[config.mk]
export PLATFORM = ihp-sg13g2
export DESIGN_NAME = display_arbiter
export DESIGN_NICKNAME = d
export VERILOG_FILES = /design/src/rtl/display_arbiter.sv
export SDC_FILE = /design/constraint.sdc
export NUM_CORES = 1
export LEC_CHECK = 0
export BUFFER_PORTS_ARGS = -buffer_cell sg13g2_buf_1
export CORE_ASPECT_RATIO = 0.5
export CORE_MARGIN = 25
export CORE_UTILIZATION = 30
export DETAILED_ROUTE_END_ITERATION = 6
export GPL_TIMING_DRIVEN = 0
export SYNTH_ARGS = -nofsm -noshare
export SYNTH_HDL_FRONTEND = slang
export SYNTH_SLANG_ARGS = --single-unit
[constraint.sdc]
create_clock -name clk -period 1.71 [get_ports clk]
set_input_delay 0.4275 -clock clk [delete_from_list [all_inputs] [get_ports clk]]
set_output_delay 0.4275 -clock clk [all_outputs]
set_load 0.01 [all_outputs]
[src/rtl/display_arbiter.sv]
// display_arbiter
// Round-robin owner selection for the shared four-digit seven-segment display.
// Two level-sensitive requesters compete for the display. Once a requester is
// granted, it keeps the display for at least HOLD_CYCLES cycles. dispValue is
// registered and is fed straight into SevenSegFourDig.in. While nobody owns the
// display, it shows IDLE_VALUE.
module display_arbiter #(
    parameter int          HOLD_CYCLES = 50000000,
    parameter int          CNT_W       = 26,
    parameter logic [15:0] IDLE_VALUE  = 16'h0000
) (
    input  logic        clk,
    input  logic        rst,
    input  logic        req0,
    input  logic [15:0] data0,
    input  logic        req1,
    input  logic [15:0] data1,
    output logic        gnt0,
    output logic        gnt1,
    output logic [15:0] dispValue,
    output logic        holdDone
);

    typedef enum logic [1:0] {
        IDLE = 2'd0,
        OWN0 = 2'd1,
        OWN1 = 2'd2
    } state_t;

    // Terminal count of the hold counter; the counter saturates here.
    localparam logic [CNT_W-1:0] HOLD_MAX = CNT_W'(HOLD_CYCLES - 1);

    state_t           state;
    logic [CNT_W-1:0] hold_cnt;
    // Last requester granted (0 or 1). Reset to 1 so that requester 0 wins the first tie.
    logic             last_gnt;

    // Gating with the owned states keeps holdDone low in IDLE, including when HOLD_CYCLES is 1.
    assign holdDone = (state != IDLE) && (hold_cnt == HOLD_MAX);

    // Arbitration FSM: the grant, display data and hold counter all update together.
    always_ff @(posedge clk or posedge rst) begin
        if (rst) begin
            state     <= IDLE;
            gnt0      <= 1'b0;
            gnt1      <= 1'b0;
            dispValue <= IDLE_VALUE;
            hold_cnt  <= '0;
            last_gnt  <= 1'b1;
        end else begin
            case (state)
                IDLE: begin
                    if (req0 && (!req1 || last_gnt)) begin
                        state     <= OWN0;
                        gnt0      <= 1'b1;
                        gnt1      <= 1'b0;
                        dispValue <= data0;
                        hold_cnt  <= '0;
                        last_gnt  <= 1'b0;
                    end else if (req1) begin
                        state     <= OWN1;
                        gnt0      <= 1'b0;
                        gnt1      <= 1'b1;
                        dispValue <= data1;
                        hold_cnt  <= '0;
                        last_gnt  <= 1'b1;
                    end else begin
                        dispValue <= IDLE_VALUE;
                    end
                end

                OWN0: begin
                    if (!holdDone) begin
                        // The hold time is not over yet, so ownership is kept even if req0 drops.
                        hold_cnt <= hold_cnt + CNT_W'(1);
                        if (req0) dispValue <= data0;
                    end else if (req1) begin
                        // Hand over directly to requester 1, with no gap cycle.
                        state     <= OWN1;
                        gnt0      <= 1'b0;
                        gnt1      <= 1'b1;
                        dispValue <= data1;
                        hold_cnt  <= '0;
                        last_gnt  <= 1'b1;
                    end else if (!req0) begin
                        state     <= IDLE;
                        gnt0      <= 1'b0;
                        gnt1      <= 1'b0;
                        dispValue <= IDLE_VALUE;
                        hold_cnt  <= '0;
                    end else begin
                        dispValue <= data0;
                    end
                end

                OWN1: begin
                    if (!holdDone) begin
                        hold_cnt <= hold_cnt + CNT_W'(1);
                        if (req1) dispValue <= data1;
                    end else if (req0) begin
                        state     <= OWN0;
                        gnt0      <= 1'b1;
                        gnt1      <= 1'b0;
                        dispValue <= data0;
                        hold_cnt  <= '0;
                        last_gnt  <= 1'b0;
                    end else if (!req1) begin
                        state     <= IDLE;
                        gnt0      <= 1'b0;
                        gnt1      <= 1'b0;
                        dispValue <= IDLE_VALUE;
                        hold_cnt  <= '0;
                    end else begin
                        dispValue <= data1;
                    end
                end

                default: begin
                    state     <= IDLE;
                    gnt0      <= 1'b0;
                    gnt1      <= 1'b0;
                    dispValue <= IDLE_VALUE;
                    hold_cnt  <= '0;
                end
            endcase
        end
    end

endmodule

# Word level (Yosys, flattened, before mapping)
# Index checks and enable logic that the tools add are counted.
# word_totals
reg_bits,47
in_bits,36
word_cells,81
# classes
addsub,1
eq_ne,13
n_mux,50
n_reduce_logical,11
# ops
op,count
$mux W26,8
$mux W16,9
$pmux W26 S3,1
$pmux W16 S3,1
$add A26 B1 Y26 const B,1
$eq A26 B26 Y1 const B,1
$mux W1,19
$mux W2,8
$ne A3 B3 Y1 const B,5
$pmux W1 S3,3
$ne A4 B4 Y1 const B,2
$ne A2 B2 Y1 const B,3
$pmux W2 S3,1
$reduce_and A5 Y1,1
$reduce_and A4 Y1,1
$reduce_and A3 Y1,1
$reduce_bool A3 Y1,1
$eq A2 B1 Y1 const B,1
$eq A2 B2 Y1 const B,1
$logic_and A1 B1 Y1,2
$logic_not A2 Y1,1
$reduce_and A2 Y1,1
$reduce_bool A2 Y1,1
$logic_not A1 Y1,1
$logic_or A1 B1 Y1,1

# Depth between registers and ports, before layout
# Gate-level depths: netlist (run 1).
# depth
word_depth,5
ltp_mapped,10

# Worst setup path before layout (run 1)
# Ideal clock, no wire load.
# synth_path
kind,reg2reg
from,register hold_cnt[17]
to,register hold_cnt[3]
setup_time_ps,127
arrival_ps,1307
path_slack_ps,276
path_stages_with_launch,9
n_path_buf,2
period_less_slack_ps,1434
cell_sequence,dfrbpq_1 > and4_1 > nand4_1 > or3_1 > buf_4 > a22oi_1 > buf_8 > or3_2 > a21oi_2
# synth_via
elab_chain_cells,4
elab_cells_between_ends,8
cone_classes,eq/ne: 3; mux: 3; reduce/logical: 2
# synth_rtl
item,line,text
start: declaration,34,logic [CNT_W-1:0] hold_cnt;
start signal: assignment,75,hold_cnt <= hold_cnt + CNT_W'(1);
start signal: assignment,98,hold_cnt <= hold_cnt + CNT_W'(1);
$eq A26 B26 Y1 (*),39,assign holdDone = (state != IDLE) && (hold_cnt == HOLD_MAX);
$logic_and A1 B1 Y1 (*),39,
$ne A4 B4 Y1 (no source line) (tied with other cells),--,
$reduce_and A3 Y1 (no source line) or $pmux W26 S3 (tied branches),--,
# Every way passes the cells marked *; elsewhere a longest branch is shown, timed or not.
# A chain may end at the register's enable or synchronous reset.

==> results.toml, run 1 <==
[timing]
setup-violations-final = 0
fin_ws_ns = 0.0890
tns_ns = 0
tightest_slew_ns = 0.240
fmax_mhz = 617
drv_fanout = 0
hold_viol = 0
final.min_clock_period_ns = 1.62
fin_worst_skew_ns = 0.00321
holdWs_ns = 0.316
slew_headroom_pct = 90.4
finalCritPeriodShare_pct = 94.8
slew_viol_final = 0

[critical_path]
slowest_stage = "dfrbpq_1"
cp-end-kind = "flop"
path_class = "reg2reg"
critPathLaunchType = "flop"
worstPathRequired_ns = 1.76
worstPathMaxFanout = 8
reg2reg_depth = 13
path_cells = "buf_2, buf_4, or2_1, nand3_1, buf_2, or3_1, buf_4, a22oi_1, buf_2, buf_8, buf_2, or3_2, a21oi_2"
crit_arrival_ns = 1.67
timing.critical_path.mode_cell = "buf_2"
cp_slowest_stage_delay_ns = 0.18

[route]
wl_per_cell_um = 24.5
vias = 2341
drc = 0
firstDrtPassIters = 4
wl_mm = 9.79
ant_nets = 0
drt_first_iter_violations = 146
drt-vias-per-instance = 5.87

[synthesis]
ys_ff_latch = 45
yosysTopAreaCell = "dfrbpq_1"
synthMuxAreaShare_pct = 0
synth_comb_area_leader = "simple AND/OR/NAND/NOR gates"
yosys-top-cells-area = "dfrbpq_1 (47%), o21ai_1 (6.2%), a22oi_1 (4.6%), and2_1 (4.5%), xor2_1 (4.0%)"
synth-compound-area-share_pct = 13.6
avgSynthCellArea_sq_um = 16.0
yosysUniqueCellTypes = 32
syn_area_sq_mm = 0.00468
synth_fp_nets = 329
synth_top_area_share_pct = 47.1
synth_simple_gate_area_share_pct = 26.2
synthFlopType = "dfrbpq_1"
yosysSeqAreaShare_pct = 47.1
synth-xor-area-share_pct = 6.21
synth_warnings = 1
postSynthCellCount = 293
ys_top_cells_by_count = "dfrbpq_1 (45), o21ai_1 (32), and2_1 (23), inv_1 (23), a22oi_1 (20)"
yosysMostFrequentCell = "dfrbpq_1"

[global_routing]
grt_pass1_wl_mm = 15.6
antenna_found_initial = 0
grt_pass1_vias = 2390
grt_max_degree = 9
grt_usage_pct = 4.28
grt.overflow.total = 0

[cts]
htree_levels = 3
clk_path_buf_depth = 2
clock_latency_ns = 0.17
cts_root_buffer = "buf_8"
clk_pin_slew_ns = 0.03
hold_buffers = 0
cts_tree = "built"
numCtsBuffers = 9
clock-sinks = 45

[hold_path]
hold_depth = 2
hold_path_class = "reg2reg"

[layout]
layout.nets = 434
antenna_cells = 0
design_area_sq_mm = 0.00565
syn_to_final_growth_pct = 20.8
drive_gt1_share_pct = 14.0

[floorplanning]
core_sq_mm = 0.0146
die_area_sq_mm = 0.0313
initial_utilization_pct = 32.0
die_x_um = 227
num_rows = 22
die_h_um = 138
io_pins = 55
tap_cells = 0

[placed_design]
portBuffers = 54
gp_congestion = 0.481
place_area_sq_mm = 0.00521
dpl.hpwl_mm = 7.51
place_ws_ns = -0.193

[power_and_ir_drop]
ir_drop_uv = 5090
power.leakage_nw = 585
p_per_area_mw_per_mm2 = 570

[run_status]
outcome = "finished clean"

[job]
drv_cap = 0
## cells in the final DEF, fill, tap and decap left out
cell type  count
a22oi_1       20
nand3b_1       2
buf_4          7
xor2_1        13
nor2_2         8
nand3_1       13
or3_2          6
xnor2_1        7
nor2b_1        3
nor4_1         1
and3_1         2
nand2b_1       5
buf_1         86
or2_1          2
a21oi_1        8
buf_2         16
or3_1          2
buf_8         11
dfrbpq_1      45
a221oi_1       1
and4_1         7
inv_4          1
or4_1          1
nor2_1        15
and2_1        23
o21ai_1       32
nor4_2         2
inv_1         25
nand2b_2       1
a21oi_2        3
nor3_1         5
nand2_1       14
nand4_1       11
nor2b_2        1
## per-stage QoR
stage / power, mW / instances / util, %
4_1_cts: 3.21 / 391 / 38.0
5_1_grt: 3.39 / 399 / 38.7
3_3_place_gp: 2.50 / 347 / 34.7
3_5_place_dp: 2.53 / 367 / 35.7
2_1_floorplan: 2.27 / 293 / -
6_report: 3.22 / 399 / 38.7
## cells by family after synthesis
logic type | count (synthesis)
xor gates and xnor gates | 20
buffers and inverters | 40
AOI/OAI and AO/OA | 64
DFF | 45
and+or+nand+nor | 124
## registers in the layout, indices dropped and copies added (netlist names)
signal     count
dispValue     16
gnt0           1
gnt1           1
hold_cnt      26
last_gnt       1
## worst max-delay path: cells and delay by family, from the launching register on
family / cells / cell delay, ns
and+or+nand+nor: 4 / 0.43
AOI/OAI and AO/OA: 2 / 0.18
DFF: 1 / 0.18
buffers and inverters: 7 / 0.69
## layer usage
layer   track usage (%)  share of wire (%)  wire length, um
Metal5                0                  0                0
Metal3             6.51                 42             4100
Metal4                0                1.5              151
Metal2             11.1                 57             5530
## final cells by class
| cell class | instances | area [sq um] |
|---|---|---|
| Buffer | 17 | 192 |
| Fill cell | 935 | 8960 |
| Inverter | 23 | 131 |
| Multi-Input combinational cell | 208 | 2170 |
| Clock inverter | 3 | 16.3 |
| Clock buffer | 9 | 212 |
| Timing Repair Buffer | 94 | 726 |
| Sequential cell | 45 | 2200 |
## worst paths after layout
path	slack [ns]	startpoint	to
hold / removal	0.32	hold_cnt[6]$_DFFE_PP0P_	hold_cnt[6]$_DFFE_PP0P_
setup / recovery	0.09	gnt1$_DFFE_PP0P_	hold_cnt[2]$_DFFE_PP0P_
min in group asynchronous	0.74	rst	last_gnt$_DFFE_PP1P_
max in group asynchronous	0.60	rst	hold_cnt[0]$_DFFE_PP0P_
setup reg to reg	0.09	gnt1$_DFFE_PP0P_	hold_cnt[2]$_DFFE_PP0P_
hold reg to reg	0.32	hold_cnt[6]$_DFFE_PP0P_	hold_cnt[6]$_DFFE_PP0P_
## power by group
| group | internal [mW] | switching (mW) |
|---|---|---|
| registers | 1.72 | 0.0936 |
| logic | 0.322 | 0.422 |
| clock network | 0.392 | 0.270 |
| total | 2.43 | 0.786 |
## what timing repair did
action                                  in CTS  in global routing
endpoints found under the setup margin      23                 24
setup buffers                               12                  8
gates cloned                                 0                  0
resized for setup                            2                 14
pin swaps                                    6                  6
(Power assumes the default switching activity.)
==> inputs of run 2 (changes only) <==
--- a/config.mk
+++ b/config.mk
@@ -7,7 +7,6 @@
 export LEC_CHECK = 0
 export BUFFER_PORTS_ARGS = -buffer_cell sg13g2_buf_1
 export CORE_ASPECT_RATIO = 0.5
-export CORE_MARGIN = 25
 export CORE_UTILIZATION = 30
 export DETAILED_ROUTE_END_ITERATION = 6
 export GPL_TIMING_DRIVEN = 0
==> constraint.sdc (replaced) <==
create_clock -name clk -period 1.3 [get_ports clk]
set_input_delay 0.325 -clock clk [delete_from_list [all_inputs] [get_ports clk]]
set_output_delay 0.325 -clock clk [all_outputs]
set_load 0.01 [all_outputs]
==> results.toml, run 2 (synthesis gave the netlist of run 1 again) <==
[route]
drc = 0
dr_wl_metal4_um = 220
ant_nets = 0
wl_metal3_mm = 4.69
firstDrtPassIters = 4
wl_mm = 10.4
vias = 2492
drt_first_iter_violations = 126
wl_metal2_mm = 5.44
drt-vias-per-instance = 5.85
wl_per_cell_um = 24.4

[timing]
tightest_slew_ns = 0.258
rsz0062_at_grt = "yes"
hold_viol = 0
fmax_mhz = 706
setup-violations-final = 37
fin_worst_skew_ns = 0.00354
fin_ws_ns = -0.117
slew_viol_final = 0
slew_headroom_pct = 89.7
drv_fanout = 0
final.min_clock_period_ns = 1.42
finalCritPeriodShare_pct = 109

[global_routing]
antenna_found_initial = 0
grt_usage_pct = 5.33
grt.overflow.total = 0
grt_pass1_vias = 2533
grt_max_degree = 9
grt_pass1_wl_mm = 16.4

[layout]
seqCellArea_sq_mm = 0.00224
largest_reg_flops = 26
antenna_cells = 0
reg.largest.list = "hold_cnt: 26 flops, dispValue: 16 flops"
final_common_cell = "buf_1"
syn_to_final_growth_pct = 35.6
finalNonFillerCells = 426
multi_input_area_sq_mm = 0.00224
fillCellCount = 898
top_register = "hold_cnt"
layout.nets = 457
drive_gt1_share_pct = 25.6
design_area_sq_mm = 0.00634
final_cell_mix = "buf_1 (96), o21ai_1 (32), buf_8 (25), dfrbpq_1 (25), inv_1 (24)"

[floorplanning]
tap_cells = 0
initial_utilization_pct = 31.9
die_area_sq_mm = 0.0261
die_x_um = 212
die_h_um = 123
num_rows = 22
core_sq_mm = 0.0146
io_pins = 55

[critical_path]
r2r-start = "hold_cnt[19]$_DFFE_PP0P_"
cp-end-kind = "flop"
crit_arrival_ns = 1.47
worstPathMaxFanout = 8
timing.rr.end = "dispValue[4]$_DFFE_PP0P_"
r2r_setup_slack_ns = -0.12
reg2reg_depth = 10
path_class = "reg2reg"
endpoint = "dispValue[4]$_DFFE_PP0P_"
worstSetupStartpoint = "hold_cnt[19]$_DFFE_PP0P_"
critPathLaunchType = "flop"
worstPathRequired_ns = 1.35

[placed_design]
dp.cells = 366
place_ws_ns = -0.644
portBuffers = 54
dpl.hpwl_mm = 7.04
gp_congestion = 0.445
place_area_sq_mm = 0.00527

[cts]
hold_buffers = 0
cts_tree = "built"
htree_levels = 3
numCtsBuffers = 9
clock_latency_ns = 0.17
clk_path_buf_depth = 2
clk_pin_slew_ns = 0.03
clock-sinks = 45
cts_root_buffer = "buf_8"

[hold_path]
hold_path_class = "in2reg"

[job]
drv_cap = 0

[run_status]
violations = "setup timing"
outcome = "finished, violations left"

[power_and_ir_drop]
ir_drop_uv = 8410
power.leakage_nw = 561
p_per_area_mw_per_mm2 = 723
[run 2: area by class of cell]
type | count | area share [%]
clock inverter | 3 | 0.257
clock buffer | 13 | 3.80
sequential | 45 | 35.3
inverter | 23 | 2.09
timing repair buffer | 121 | 20.1
buffer | 13 | 3.17
multi-input combinational | 208 | 35.3
[run 2: critical path, cell delays in order, from the launching register on]
cell      delay (ns)
dfrbpq_2        0.19
and4_1          0.18
nand4_1         0.10
buf_4           0.12
or3_1           0.16
buf_2           0.10
and2_2          0.10
buf_4           0.09
buf_4           0.09
a22oi_1         0.10
o21ai_1         0.06
[run 2: worst min path at each step]
| stage | startpoint | endpoint | slack, ns | cells past startpoint |
|---|---|---|---|---|
| after floorplan | hold_cnt[6]$_DFFE_PP0P_ | hold_cnt[6]$_DFFE_PP0P_ | 0.29 | 2 |
| after global placement | hold_cnt[6]$_DFFE_PP0P_ | hold_cnt[6]$_DFFE_PP0P_ | 0.31 | 2 |
| after detailed placement | hold_cnt[6]$_DFFE_PP0P_ | hold_cnt[6]$_DFFE_PP0P_ | 0.31 | 2 |
| after CTS | data1[1] | dispValue[1]$_DFFE_PP0P_ | 0.31 | 3 |
| after global routing | data1[1] | dispValue[1]$_DFFE_PP0P_ | 0.31 | 3 |
| final | data1[1] | dispValue[1]$_DFFE_PP0P_ | 0.32 | 3 |
[run 2: power by group]
group	switching, mW	internal, mW
clock	0.366	0.550
sequential	0.120	2.28
combinational	0.632	0.641
total	1.12	3.47
[run 2: metrics by stage]
| step | total power [mW] | setup TNS [ns] | utilization (%) | hold WS (ns) |
|---|---|---|---|---|
| after floorplan | 3.01 | -1.07 | - | 0.286 |
| after global placement | 3.30 | -10.74 | 35.0 | 0.310 |
| after detailed placement | 3.36 | -18.75 | 36.0 | 0.312 |
| after CTS | 4.54 | -4.24 | 42.0 | 0.307 |
| after global routing | 4.82 | -6.60 | 43.3 | 0.309 |
| final | 4.59 | -3.03 | 43.3 | 0.321 |
[run 2: repair_timing]
| item | CTS | global route |
|---|---|---|
| setup endpoints to repair | 46 | 46 |
| setup buffers | 39 | 11 |
| pin swaps | 44 | 29 |
| gates resized for setup | 61 | 30 |
[run 2: routing by layer]
metal | part of all wire (%) | vias to the layer above | GRT usage, %
Metal2 | 52 | 1108 | 13.0
Metal3 | 45 | 59 | 8.71
Metal1 | - | 1323 | -
Metal4 | 2.1 | 2 | 0.102
Metal5 | 0.19 | - | 0
